### config.mk
export PLATFORM = asap7
export DESIGN_NAME = div_4bits
export DESIGN_NICKNAME = d
export VERILOG_FILES = /design/src/rtl/div_4bits.sv
export SDC_FILE = /design/constraint.sdc
export NUM_CORES = 1
export LEC_CHECK = 0
export BUFFER_PORTS_ARGS = -buffer_cell BUFx4_ASAP7_75t_R
export CAP_MARGIN = 20
export CELL_PAD_IN_SITES_DETAIL_PLACEMENT = 1
export CELL_PAD_IN_SITES_GLOBAL_PLACEMENT = 1
export CORE_UTILIZATION = 46
export CORNER = BC
export CTS_CLUSTER_DIAMETER = 50
export CTS_CLUSTER_SIZE = 16
export DETAILED_ROUTE_END_ITERATION = 8
export GPL_TIMING_DRIVEN = 0
export PLACE_DENSITY_LB_ADDON = 0.08
export SYNTH_ARGS = -nofsm -noshare
export SYNTH_HDL_FRONTEND = slang
export SYNTH_SLANG_ARGS = --single-unit
export TNS_END_PERCENT = 20
### constraint.sdc
# times in ps, capacitances in fF
create_clock -name clk -period 262 [get_ports clk]
set_input_delay 13.1 -clock clk [delete_from_list [all_inputs] [get_ports clk]]
set_output_delay 13.1 -clock clk [all_outputs]
set_load 5 [all_outputs]
### src/rtl/div_4bits.sv
// Restoring divider: 2*bits dividend / bits divisor, one quotient bit per clock.
// Latency 2*bits+1 cycles from the start edge to the done pulse, or 1 for B==0 when DIV_FAST_ZERO_EN is defined.
// No backpressure: start is ignored while busy and honoured in IDLE or DONE; results hold until the next done.
module div_4bits #(
  parameter int bits = 4
) (
  input  logic                clk,
  input  logic                rst,
  input  logic                start,
  input  logic [2*bits-1:0]   A,
  input  logic [bits-1:0]     B,
  output logic                busy,
  output logic                done,
  output logic [2*bits-1:0]   Quotient_o,
  output logic [bits-1:0]     Remainder_o,
  output logic                div_zero_o
);

  localparam int cw = $clog2(2*bits) + 1;

  typedef enum logic [1:0] {IDLE, RUN, DONE} state_t;

  state_t            state, state_nxt;
  logic [2*bits-1:0] dvd;
  logic [bits-1:0]   rem;
  logic [bits-1:0]   dsr;
  logic [cw-1:0]     cnt;
  logic              dz;

  logic [bits:0]     rem_sh;
  logic [bits+1:0]   trial;
  logic              qbit;
  logic [bits:0]     rem_nxt;
  logic [2*bits-1:0] dvd_nxt;
  logic              accept;
  logic              last_step;
  logic              fast_zero;

  // One restoring step. dvd is reused as the quotient shift register.
  // The restored remainder is always below B, so only bits of it are kept.
  always_comb begin
    rem_sh  = {rem, dvd[2*bits-1]};
    trial   = {1'b0, rem_sh} - {2'b00, dsr};
    qbit    = ~trial[bits+1];
    rem_nxt = qbit ? trial[bits:0] : rem_sh;
    dvd_nxt = {dvd[2*bits-2:0], qbit};
  end

  always_comb begin
    accept    = start && (state != RUN);
    last_step = (state == RUN) && (cnt == cw'(2*bits-1));
`ifdef DIV_FAST_ZERO_EN
    fast_zero = accept && (B == '0);
`else
    fast_zero = 1'b0;
`endif
  end

  always_ff @(posedge clk) begin
    if (!rst) begin
      state <= IDLE;
    end else begin
      state <= state_nxt;
    end
  end

  always_comb begin
    state_nxt = state;
    busy      = 1'b0;
    done      = 1'b0;
    case (state)
      IDLE: begin
        if (accept) state_nxt = fast_zero ? DONE : RUN;
      end
      RUN: begin
        busy = 1'b1;
        if (last_step) state_nxt = DONE;
      end
      DONE: begin
        done = 1'b1;
        if (accept) state_nxt = fast_zero ? DONE : RUN;
        else        state_nxt = IDLE;
      end
      default: state_nxt = IDLE;
    endcase
  end

  always_ff @(posedge clk) begin
    if (!rst) begin
      dvd         <= '0;
      rem         <= '0;
      dsr         <= '0;
      cnt         <= '0;
      dz          <= 1'b0;
      Quotient_o  <= '0;
      Remainder_o <= '0;
      div_zero_o  <= 1'b0;
    end else if (accept) begin
      dvd <= A;
      dsr <= B;
      rem <= '0;
      cnt <= '0;
      dz  <= (B == '0);
      // Same values the full restoring run produces for a zero divisor.
      if (fast_zero) begin
        Quotient_o  <= '1;
        Remainder_o <= A[bits-1:0];
        div_zero_o  <= 1'b1;
      end
    end else if (state == RUN) begin
      dvd <= dvd_nxt;
      rem <= rem_nxt[bits-1:0];
      cnt <= cnt + cw'(1);
      if (last_step) begin
        Quotient_o  <= dvd_nxt;
        Remainder_o <= rem_nxt[bits-1:0];
        div_zero_o  <= dz;
      end
    end
  end

endmodule

After elaboration in Yosys (flattened, before gate mapping). Index checks and enable logic that the tools add are counted.

Bits in registers: 36. Bits of input ports: 15. Output and inout bits: 15.

Add/subtract/negate cells: 2. Equality and inequality tests: 6. Muxes and demuxes: 18. Bitwise gates (word level): 3. Reductions and logical operators: 8.

Operator list (number): 8-bit 2-to-1 mux (5); 4-bit 2-to-1 mux (4); 1-bit 2-to-1 mux (6); 2-bit one-hot mux with 3 select lines (1); 5-bit by 4-bit subtractor with 6-bit output (1); 4-bit by 1-bit adder with 4-bit output, second input constant (1); 4-bit by 3-bit == test with 1-bit output, second input constant (1); 4-bit logical NOT (1); 2-bit 2-to-1 mux (2); 2-bit != test, second input constant (2); 1-bit NOT (3); 3-bit AND reduction (1); 2-bit by 1-bit == test with 1-bit output, second input constant (1); 2-bit == test, second input constant (1); 1-bit logical AND (2); 2-bit logical NOT (1); 2-bit by 1-bit != test with 1-bit output, second input constant (1); 2-bit AND reduction (1); 2-bit nonzero test (1); 2-bit OR reduction (1).

Logic depth before layout (Yosys ltp). Gate-level depths: netlist of the first run.

Depth after elaboration: 5. Depth in mapped cells: 7. Mapped depth without buffers: 7.

Least setup slack after synthesis of the first run. OpenSTA, ideal clock, no wires.

Kind: reg2reg. From: reg dsr[0]. To: reg rem[2]. Arrival: 181.6 ps. Required time: 255.5 ps. Setup slack: 73.9 ps. Cell stages (with the launch flop): 8. Path buffers: 0. Period minus slack after synthesis: 188.1 ps. Cell sequence: DFFHQNx1 -> INVx1 -> NAND2x1 -> FAx1 -> XNOR2x2 -> XNOR2x2 -> OR4x1 -> AND3x1.

Cells in the longest elaborated chain, start to end: 2.

RTL lines: start: declaration (RTL line 26) `logic [bits-1:0] dsr;`; start signal: assignment (RTL line 92) `dsr <= '0;`; start signal: assignment (RTL line 100) `dsr <= B;`; 5-bit by 4-bit subtractor with 6-bit output (RTL line 43) `trial = {1'b0, rem_sh} - {2'b00, dsr};`; 4-bit 2-to-1 mux (RTL line 45) `rem_nxt = qbit ? trial[bits:0] : rem_sh;`; end signal: assignment (RTL line 112) `rem <= rem_nxt[bits-1:0];`; end: declaration (RTL line 25) `logic [bits-1:0] rem;`.

Every way passes these cells. A chain may end at the register's enable or synchronous reset.

Worst setup path after layout of the first run.
From: reg state[0]. To: out busy.

Cells in the longest elaborated chain, start to end: 2.

RTL lines: start: declaration (RTL line 23) `state_t state, state_nxt;`; start signal: assignment (RTL line 63) `state <= state_nxt;`; 2-bit by 1-bit == test with 1-bit output (RTL line 71) `case (state)`; 1-bit 2-to-1 mux (RTL line 71); end: declaration (RTL line 12) `output logic busy,`.

Every way passes these cells.

==> results by group, run 1 <==
Clock tree
  • H-tree levels: 2
  • CTS tree: done
  • CTS Hold Bufs: 4
  • Sink Count: 36
  • Worst skew pair latency: 39 ps
  • Root Buffer: BUFx2
  • Max clock buf depth: 2
  • CTS Buf Count: 5
  • CTS clk-pin slew, worst paths: 25 ps
  • Post-CTS sizing: 0
  • Post-CTS setup buffers: 0

Floorplan
  • Initial core utilization: 0.472
  • Die Wd: ~10 µm
  • Core Rows: 29
  • Die Y: roughly 10 µm
  • Core area: 62.2 µm²
  • I/O pin cnt: 30
  • Die footprint: 99.7 µm²

Synth
  • Ys flop type: DFFHQNx1
  • Synth Cell Area: 29.3 µm²
  • Post-Syn Area per Cell: 0.130 µm²
  • Simple-Gate Fraction of Synth Area: 0.245
  • Cell taking the most area after synthesis: DFFHQNx1
  • Cell variety after synth: 33
  • Post-synthesis compound-gate area fraction: 0.282
  • Share of the synthesized area in the top cell type: 0.358
  • Adder-Cell Fraction of Synth Area: 0.00696
  • Main combinational cell family by area after synthesis: compound AO/OA/AOI/OAI gates
  • Xor/xnor share of the synthesized area: 0.0164
  • Post-synth net total: 241
  • Gate Count Post-Synth: 225
  • Post-synthesis sequential area ratio: 0.358
  • Largest cells by area after synthesis: DFFHQNx1 (36%), OA211x2 (12%), NAND2x1 (8.1%)
  • Yosys reg bits: 36
  • Warnings, synthesis: 1
  • Share of flip-flops with an asynchronous set or reset: 0

Place
  • DP HPWL: 441 µm
  • Cell Area, Placed: around 34 µm²
  • Placer Congestion: 0.572
  • Placed Cells: 310
  • Pre-CTS WS: 64.8 ps
  • Port Buf Inserts: 27

STA
  • Max Clock Freq: around 4.5 GHz
  • Tcrit/Tclk final: 0.841
  • Setup tns final: 0 ps
  • Post-route setup slack: between 40 and 50 ps
  • Relative slew slack: 0.840
  • RSZ-0062 raised after global routing: no
  • Skew final: 3.08 ps
  • Tightest Pin Transition: 51.1 ps
  • Final hold vios: 0
  • Final setup violation count: 0
  • Min Hold Slack: 6.23 ps
  • Max-slew violations: 0
  • Min Tclk post-route: 220 ps

Routing
  • Per-cell routed wire length: 1.83 µm
  • Final ANT Viol Nets: 0
  • DRC: 0
  • Via density per instance: 6.62
  • 1st-pass router iterations: 4
  • Number of DRC markers in iteration 0: 74
  • Routed WL: a little under 600 µm
  • Routed vias: 2132

Worst setup path
  • CP peak stage delay: 51 ps
  • CP required: around 250 ps
  • Worst Setup Path Type: reg -> out
  • Buf+Inv Stages, Crit Path: 4
  • WP data arrival: ~210 ps
  • Cells on worst reg2reg path: 7
  • CP Cell Sequence: INVx1 > NAND2x1 > INVx2 > BUFx2 > BUFx4
  • Slowest CP cell: DFFHQNx1
  • Startpoint types: register
  • Crit. path cell count: 5
  • Worst setup EP type: output port
  • CP delay by family, top: buffers and inverters
  • CP max FO: 10

Pwr
  • Maximum VDD drop: 3.46 mV
  • Lkg Pwr: 22.6 nW
  • Seq pwr share: 0.462
  • Clock share of power: 0.326
  • P_int: 0.360 mW
  • Switch share: 0.276
  • Power per cell area: 14200 mW/mm²
  • Total Power: 0.497 mW
  • Sw Pwr: 0.137 mW
  • Comb power frac: 0.212

Job
  • Max-cap viol count: 0

Global route
  • GRT overflow: 0
  • Vias in the first global route: between 2000 and 2500
  • Tot GR Track Use: 0.0764
  • First-pass GRT wire length: 960 µm
  • Largest net degree at the start of global routing: 12

Layout
  • Final Non-Filler Cells: 322
  • Synth-to-layout area growth: 19.5%
  • Cell area after layout: approximately 35 µm²
  • Ratio of cells with drive above 1 in the final layout: 0.462
  • Nets: roughly 280
  • N_diodes: 0
  • Post-layout util: 0.564

Worst hold path
  • HP Class: in -> reg
  • Hold path depth: 4

Status
  • Outcome: finished, final reports clean
==> power groups by stage <==
stage	registers (mW)	clock network (mW)	logic, mW
6_report	0.230	0.162	0.105
5_1_grt	0.231	0.170	0.110
4_1_cts	0.230	0.164	0.105
3_5_place_dp	0.238	0	0.104
3_3_place_gp	0.238	0	0.103
2_1_floorplan	0.236	0	0.0869
==> cells in the mapped netlist (2+ instances only) <==
cell	n
AND4x1	7
XNOR2x2	2
AO211x2	4
AOI211x1	6
DFFHQNx1	36
NOR2x1	5
NAND2x1	27
OAI21x1	2
BUFx6f	3
AND3x1	14
OR4x1	3
OA21x2	6
AO221x1	3
AO22x1	2
AO21x1	6
OR3x1	2
OA211x2	30
INVx2	2
BUFx2	10
AND2x2	14
INVx1	28
OR2x2	2
==> placed cells by master, fill, tap and decap left out, drive strengths merged, types with 2 or more instances in the layout <==
master	instances
AND2	14
AND3	14
AND4	8
AO21	6
AO211	4
AO22	2
AO221	4
AOI211	6
BUF	53
DFFHQN	36
INV	31
NAND2	27
NOR2	6
OA21	6
OA211	30
OAI21	2
OR2	2
OR3	2
OR4	3
XNOR2	2
==> cell type report <==
cell class              count  area (µm²)
repair buffers             31        3.05
inverters                  31        1.44
well taps                  58        1.69
fillers                   465        27.1
multi-input cells         144        16.1
flip-flops and latches     36        10.5
clock buffers               8       0.991
plain buffers              14        1.25
==> registers in the layout, indices dropped and copies added, names as in the netlist <==
register,flops
cnt,4
div_zero_o,1
dsr,4
dvd,8
Remainder_o,4
rem,4
Quotient_o,8
dz,1
state,2
==> final timing paths <==
path                                from     end  slack (ps)
worst max-delay path            state[0]    busy          42
worst min-delay path                A[5]  dvd[5]           6
worst max register to register    dsr[0]  rem[2]          64
worst min register to register    dvd[3]  dvd[4]          44
==> layer usage <==
metal / vias up / routed length [µm] / GRT usage
M3: 69 / 274 / 0.145
M7: - / 0 / 0
M6: 0 / 0 / 0
M1: 864 / - / -
M5: 0 / 19 / 0.0308
M2: 1178 / 259 / 0.177
M4: 21 / 34 / 0.0197
==> tightest hold or removal path, delay by kind of cell <==
kind,cells,cell delay [ps]
and+or+nand+nor,1,6
buffers and inverters,1,15
AOI/OAI and AO/OA,2,24
==> kinds of logic after synthesis <==
family	Yosys count
AO/OA/AOI/OAI	63
AND/OR/NAND/NOR	77
adder cells (fa/ha/maj)	1
flip-flops	36
buffers and inverters	45
XOR/XNOR	3
No activity file was read; power rests on OpenSTA's default activity.
==> run 2: changes to the inputs <==
- ABC_AREA: unset -> 1
- CORE_UTILIZATION: 46 -> 44
- clock period: 262 -> 210 ps (I/O delays scaled with it)
==> run 2 against run 1 <==
Worst setup slack worse by 29 ps. Critical path depth decreased by 2. Non-clock buffer count increased by 1. Combinational power is 23% higher. Power increased by 11%. Critical endpoint unchanged. Largest cell class unchanged. Routed wire length is 16% lower.
==> results by group, run 2 <==
Floorplan
  • Core area: 58.8 µm² (-5.4%)
  • Die footprint: 96.1 µm² (-3.6%)
  • Initial core utilization: 0.456 (-0.0164)
  • Core Rows: 28 (-3.4%)
  • I/O pin cnt: 30 (unchanged)
  • Die Y: 9.80 µm (-1.8%)
  • Die Wd: 9.80 µm (-1.8%)

Worst setup path
  • Worst Setup Path Type: reg -> out
  • CP max FO: 10 (unchanged)
  • R2R Setup Slk: 32 ps (-32 ps)
  • Reg-to-Reg Start: dsr[1]
  • Cells on worst reg2reg path: 8 (+1)
  • Worst setup EP type: output port
  • Startpoint types: register
  • CP required: 200 ps (-49 ps)
  • Critical R2R Capture: rem[0]
  • WP data arrival: 187 ps (-20 ps)

Synth
  • Share of flip-flops with an asynchronous set or reset: 0 (unchanged)
  • Yosys reg bits: 36 (unchanged)
  • Warnings, synthesis: 1 (unchanged)
  • Count leader, synth: INVx1
  • Ys flop type: DFFHQNx1
  • Post-Syn Area per Cell: 0.122 µm² (-6.2%)
  • Synth Cell Area: 26.8 µm² (-8.7%)
  • Largest cells by area after synthesis: DFFHQNx1 (39%), NAND2x1 (8.5%), AOI21x1 (7.4%)
  • Post-synth net total: 235 (-2.5%)
  • Top cells by count, synth: INVx1 (40), DFFHQNx1 (36), NAND2x1 (26)
  • Cell taking the most area after synthesis: DFFHQNx1
  • Share of the synthesized area in the top cell type: 0.392 (+0.0341)
  • Cell variety after synth: 29 (-12%)
  • Post-synthesis sequential area ratio: 0.392 (+0.0341)
  • Gate Count Post-Synth: 219 (-2.7%)

Layout
  • Synth-to-layout area growth: 21.8%
  • Commonest non-fill, non-tap cell in the layout: INVx1
  • Ratio of cells with drive above 1 in the final layout: 0.340 (-0.122)
  • Fillers: 448 (-3.7%)
  • N_diodes: 0 (unchanged)
  • Nets: 280 (+0.36%)
  • Top flop regs: Quotient_o x8, dvd x8
  • Most frequent cells in the layout: INVx1 (40), DFFHQNx1 (36), BUFx4 (28)
  • Cell area after layout: 32.6 µm² (-6.9%)

Routing
  • Per-cell routed wire length: 1.55 µm (-15%)
  • Final ANT Viol Nets: 0 (unchanged)
  • 1st-pass router iterations: 2 (-2)
  • Top layer in use: M5
  • DRC: 0 (unchanged)
  • M3 wire length: 235 µm (-14%)
  • Routed vias: 1859 (-13%)
  • Routed WL: 496 µm (-16%)
  • Routed M2 length: 217 µm (-16%)
  • Number of DRC markers in iteration 0: 4 (-95%)
  • DR WL M4: 23 µm (-32%)
  • Via density per instance: 5.79 (-13%)

Global route
  • Largest net degree at the start of global routing: 11 (-1)
  • First-pass GRT wire length: 816 µm (-15%)
  • Tot GR Track Use: 0.0664 (-0.00997)
  • GRT overflow: 0 (unchanged)
  • Vias in the first global route: 1875 (-10%)

Clock tree
  • CTS clk-pin slew, worst paths: 25 ps (about the same)
  • H-tree levels: 2 (unchanged)
  • Max clock buf depth: 2 (unchanged)
  • Sink Count: 36 (unchanged)
  • Post-CTS setup buffers: 0 (unchanged)
  • Worst skew pair latency: 38 ps (about the same)
  • Root Buffer: BUFx2
  • CTS Buf Count: 5 (unchanged)
  • CTS tree: done

STA
  • Min Tclk post-route: approximately 200 ps
  • Max Clock Freq: 5.07 GHz
  • Final setup violation count: 0 (unchanged)
  • RSZ-0062 raised after global routing: no
  • Skew final: 3.47 ps (+0.384 ps)
  • Final hold vios: 0 (unchanged)
  • Relative slew slack: 0.831 (-0.00891)
  • Min Hold Slack: 3.19 ps (-3.04 ps)
  • Tightest Pin Transition: 54.0 ps (+2.85 ps)
  • Tcrit/Tclk final: 0.939
  • Post-route setup slack: 12.8 ps (-28.9 ps)
  • Setup tns final: 0 ps (unchanged)
  • Max-slew violations: 0 (unchanged)

Pwr
  • P_int: 0.379 mW (+5.3%)
  • Lkg Pwr: 20.6 nW (-8.9%)
  • Sw Pwr: 0.171 mW (+24%)
  • Total Power: 0.550 mW (+11%)
  • Maximum VDD drop: 3.36 mV (-2.9%)
  • Clock share of power: 0.258 (-0.068)
  • Switch share: 0.311 (+0.0348)
  • Power per cell area: 16800 mW/mm² (+19%)
  • Comb power frac: 0.235 (+0.023)
  • Seq pwr share: 0.507 (+0.045)

Place
  • Cell Area, Placed: 31.3 µm² (-7.4%)
  • DP HPWL: 382 µm (-13%)
  • Pre-CTS WS: 33.6 ps (-31.2 ps)
  • Port Buf Inserts: 28 (+3.7%)
  • Placer Congestion: 0.516 (-9.8%)

Worst hold path
  • Hold_sp: A[7]
  • HP Class: in -> reg
  • Hold path depth: 4 (unchanged)
  • Hold Crit Endpoint: dvd[7]

Job
  • Max-cap viol count: 0 (unchanged)

Status
  • Outcome: finished, final reports clean
-- run 2: cell count changes in the layout (fill, tap and decap cells not counted), sizes merged, moves of 3 or more --
| cell | previous run | this run |
|---|---|---|
| AO221 | 4 | 0 |
| OR4 | 3 | 0 |
| AOI22 | 0 | 6 |
| AND3 | 14 | 7 |
| AND4 | 8 | 1 |
| AO211 | 4 | 0 |
| AO21 | 6 | 18 |
| AOI21 | 0 | 17 |
| NOR2 | 6 | 17 |
| INV | 31 | 45 |
| OA211 | 30 | 4 |
| AOI211 | 6 | 0 |
-- run 2: repair_timing --
action / 4_1_cts / 5_1_grt
gates resized for setup: 0 / 0
hold buffers: 8 / 2
endpoints found under the hold margin: 7 / 2
-- run 2: per-stage QoR --
stage | util | cells
2_1_floorplan | - | 219
3_3_place_gp | 0.532 | 303
3_5_place_dp | 0.532 | 303
4_1_cts | 0.553 | 319
5_1_grt | 0.555 | 321
6_report | 0.555 | 321
-- run 2: layer usage --
layer,global-route usage,vias up
M5,0.0258,0
M6,0,0
M4,0.0209,20
M1,-,777
M7,0,-
M2,0.145,1010
M3,0.131,52
-- run 2: cells by family (layout without fill, tap and decap cells) --
kind of cell,after synthesis,after routing,share of synthesized area
buffers and inverters,53,99,0.105
AO/OA/AOI/OAI,61,61,0.251
XOR/XNOR,3,3,0.0180
flip-flops,36,36,0.392
AND/OR/NAND/NOR,65,65,0.226
adder cells (fa/ha/maj),1,1,0.00762
-- run 2: final cells by class --
| cell class | count | area (µm²) | share of cell area |
|---|---|---|---|
| Timing Repair Buffer | 38 | 3.59 | 0.110 |
| Buffer | 8 | 0.729 | 0.0223 |
| Inverter | 45 | 2.08 | 0.0639 |
| Sequential cell | 36 | 10.5 | 0.322 |
| Tap cell | 56 | 1.63 | 0.0500 |
| Clock buffer | 8 | 0.627 | 0.0192 |
| Multi-Input combinational cell | 130 | 13.5 | 0.413 |
-- run 2: worst max path at each step --
stage	to	slack [ps]	from
floorplan	Remainder_o[0]	43	dsr[1]
global placement	Remainder_o[0]	35	dsr[1]
detailed placement	Remainder_o[2]	34	dsr[1]
CTS	busy	13	state[1]
global route	busy	7	state[1]
finish	busy	13	state[1]
-- run 2: critical path, stage by stage, from the launching register on --
cell and delay (ps):
DFFHQNx1 55, AND2x4 25, BUFx2 33, BUFx4 31
-- run 2: power by group through the flow --
stage | combinational (mW) | sequential [mW] | clock (mW)
finish | 0.129 | 0.279 | 0.142
global route | 0.136 | 0.280 | 0.150
CTS | 0.129 | 0.279 | 0.145
detailed placement | 0.126 | 0.289 | 0
global placement | 0.125 | 0.289 | 0
floorplan | 0.106 | 0.288 | 0
==> run 3: changes to the inputs <==
- ABC_AREA: 1 -> unset
- CORE_MARGIN: unset -> 1
- CORE_UTILIZATION: 44 -> 46
==> run 3 against run 2 <==
Clock skew fell by 0.32 ps. Global-route usage up 1.0 points. Combinational power barely moved. Core utilization is 0.93 points higher. Worst setup slack lost 1.3 ps. Power up 13%. Maximum frequency down 0.68%. Clock power rose by 42%. Via count rose by 15%. Sequential power increased by 3%.
==> results by group, run 3 (synthesized netlist as in run 1, its figures left out) <==
Routing
  • Routed vias: 2136 (+15%)
  • Number of DRC markers in iteration 0: 72 (+68)
  • M3 wire length: 274 µm (+17%)
  • Routed M2 length: 254 µm (+17%)
  • Routed WL: 588 µm (+19%)
  • DRC: 0 (unchanged)
  • Final ANT Viol Nets: 0 (unchanged)
  • Via density per instance: 6.63 (+15%)
  • Per-cell routed wire length: 1.83 µm (+18%)
  • DR WL M4: 39 µm (+70%)
  • 1st-pass router iterations: 2 (unchanged)

Layout
  • Area of the multi-input gates: 16.1 µm² (+20%)
  • Ratio of cells with drive above 1 in the final layout: 0.462 (+0.122)
  • Synth-to-layout area growth: 19.6%
  • Post-layout util: 0.564 (+0.00933)
  • Fillers: 467 (+4.2%)
  • N_diodes: 0 (unchanged)
  • Cell area after layout: 35.1 µm² (+7.5%)
  • Commonest non-fill, non-tap cell in the layout: DFFHQNx1
  • Nets: 279 (-0.36%)
  • Most frequent cells in the layout: DFFHQNx1 (36), OA211x2 (30), INVx1 (28)
  • FF/Latch Area: 10.5 µm² (unchanged)
  • Final Non-Filler Cells: 322 (+0.31%)
  • Top flop regs: Quotient_o x8, dvd x8

STA
  • Skew final: 3.14 ps (-0.324 ps)
  • Relative slew slack: 0.823 (-0.00820)
  • Post-route setup slack: 11.4 ps (-1.34 ps)
  • Final hold vios: 0 (unchanged)
  • Tcrit/Tclk final: 0.946 (+0.00640)
  • Max-slew violations: 0 (unchanged)
  • Min Tclk post-route: 199 ps (+1.34 ps)
  • Tightest Pin Transition: 56.6 ps (+2.62 ps)
  • Max Clock Freq: 5.04 GHz (-0.68%)
  • RSZ-0062 raised after global routing: no
  • Setup tns final: 0 ps (unchanged)
  • Final setup violation count: 0 (unchanged)

Clock tree
  • H-tree levels: 2 (unchanged)
  • Sink Count: 36 (unchanged)
  • Post-CTS sizing: 0 (unchanged)
  • Root Buffer: BUFx2
  • CTS Buf Count: 5 (unchanged)
  • CTS clk-pin slew, worst paths: 25 ps (about the same)
  • Worst skew pair latency: 39 ps (about the same)
  • Max clock buf depth: 2 (unchanged)
  • CTS tree: done

Floorplan
  • Core Rows: 29 (+3.6%)
  • Die Y: 9.99 µm (+1.9%)
  • Initial core utilization: 0.472 (+0.0164)
  • I/O pin cnt: 30 (unchanged)
  • Die footprint: 99.7 µm² (+3.8%)
  • Core area: 62.2 µm² (+5.7%)
  • Die Wd: 9.99 µm (+1.9%)

Worst setup path
  • CP peak stage delay: 51 ps (-4 ps)
  • Slowest CP cell: DFFHQNx1
  • CP Cell Sequence: INVx1 > NAND2x1 > FAx1 > XNOR2x2 > XNOR2x2 > OR4x1 > AND3x1
  • Startpoint types: register
  • Buf+Inv Stages, Crit Path: 1 (-1)
  • Most used cell, CP: XNOR2x2
  • CP delay by family, top: simple AND/OR/NAND/NOR gates
  • WP data arrival: 237 ps (+51 ps)
  • CP max FO: 5 (-5)
  • Worst setup EP type: register
  • Worst Setup Path Type: reg -> reg
  • CP required: 249 ps (+49 ps)

Global route
  • GRT overflow: 0 (unchanged)
  • Tot GR Track Use: 0.0765 (+0.0101)
  • Vias in the first global route: 2103 (+12%)
  • Largest net degree at the start of global routing: 12 (+1)
  • First-pass GRT wire length: 961 µm (+18%)

Place
  • Placed Cells: 310 (+2.3%)
  • Cell Area, Placed: 33.8 µm² (+8.0%)
  • Pre-CTS WS: 12.8 ps (-20.8 ps)
  • DP HPWL: 441 µm (+15%)
  • Port Buf Inserts: 27 (-3.6%)
  • Placer Congestion: 0.572 (+11%)

Job
  • Max-cap viol count: 0 (unchanged)

Pwr
  • Maximum VDD drop: 4.32 mV (+29%)
  • Power per cell area: 17700 mW/mm² (+5.0%)
  • Lkg Pwr: 22.6 nW (+10%)

Worst hold path
  • HP Class: in -> reg

Status
  • Outcome: finished, final reports clean
==> run 3: cell count changes in the layout (fill, tap and decap cells not counted), moves of 4 or more <==
cell | previous run | this run
INVx1 | 40 | 28
OA211x2 | 4 | 30
AOI22x1 | 6 | 0
AND4x1 | 1 | 7
AOI211x1 | 0 | 6
AO21x1 | 18 | 6
NOR2x1 | 15 | 5
AOI21x1 | 17 | 0
AND3x1 | 6 | 14
AO211x2 | 0 | 4
==> run 3: worst reg2reg max path: stages (launching register included) <==
cell and delay [ps]:
DFFHQNx1 51, INVx1 22, NAND2x1 18, FAx1 17, XNOR2x2 25, XNOR2x2 27, OR4x1 27, AND3x1 12
==> run 3: final timing paths <==
path	startpoint	end	slack (ps)	cells after the start
max	dsr[0]	rem[2]	11	7
min reg2reg	dvd[3]	dvd[4]	44	1
min	A[5]	dvd[5]	3	4
max reg2reg	dsr[0]	rem[2]	11	7
==> run 3: power breakdown <==
part           leakage [nW]  internal [mW]  switching [mW]
logic                  15.9         0.0647          0.0673
registers              5.88          0.272          0.0144
clock network         0.805          0.113          0.0896
==> run 3: area by class of cell <==
| class | count | share of cell area |
|---|---|---|
| plain buffers | 13 | 0.0337 |
| clock buffers | 8 | 0.0283 |
| inverters | 31 | 0.0411 |
| multi-input cells | 144 | 0.460 |
| flip-flops and latches | 36 | 0.299 |
| well taps | 58 | 0.0482 |
| repair buffers | 32 | 0.0894 |
==> run 3: stage by stage <==
stage               total power, mW  hold slack (ps)
CTS                           0.624             2.46
global route                  0.637             1.10
floorplan                     0.403             21.6
detailed placement            0.426             39.1
finish                        0.621             3.45
global placement              0.426             39.0
==> run 3: layer usage <==
| metal | up-vias | part of all wire | global-route usage |
|---|---|---|---|
| M7 | - | 0 | 0 |
| M2 | 1170 | 0.43 | 0.177 |
| M4 | 24 | 0.066 | 0.0197 |
| M6 | 0 | 0 | 0 |
| M1 | 864 | - | - |
| M5 | 0 | 0.032 | 0.0308 |
| M3 | 78 | 0.47 | 0.146 |
==> run 3: repair_timing <==
item	CTS	global route
gates cloned	0	0
hold endpoints to repair	4	0
setup buffers	1	0
hold buffers	4	0
setup endpoints to repair	1	1
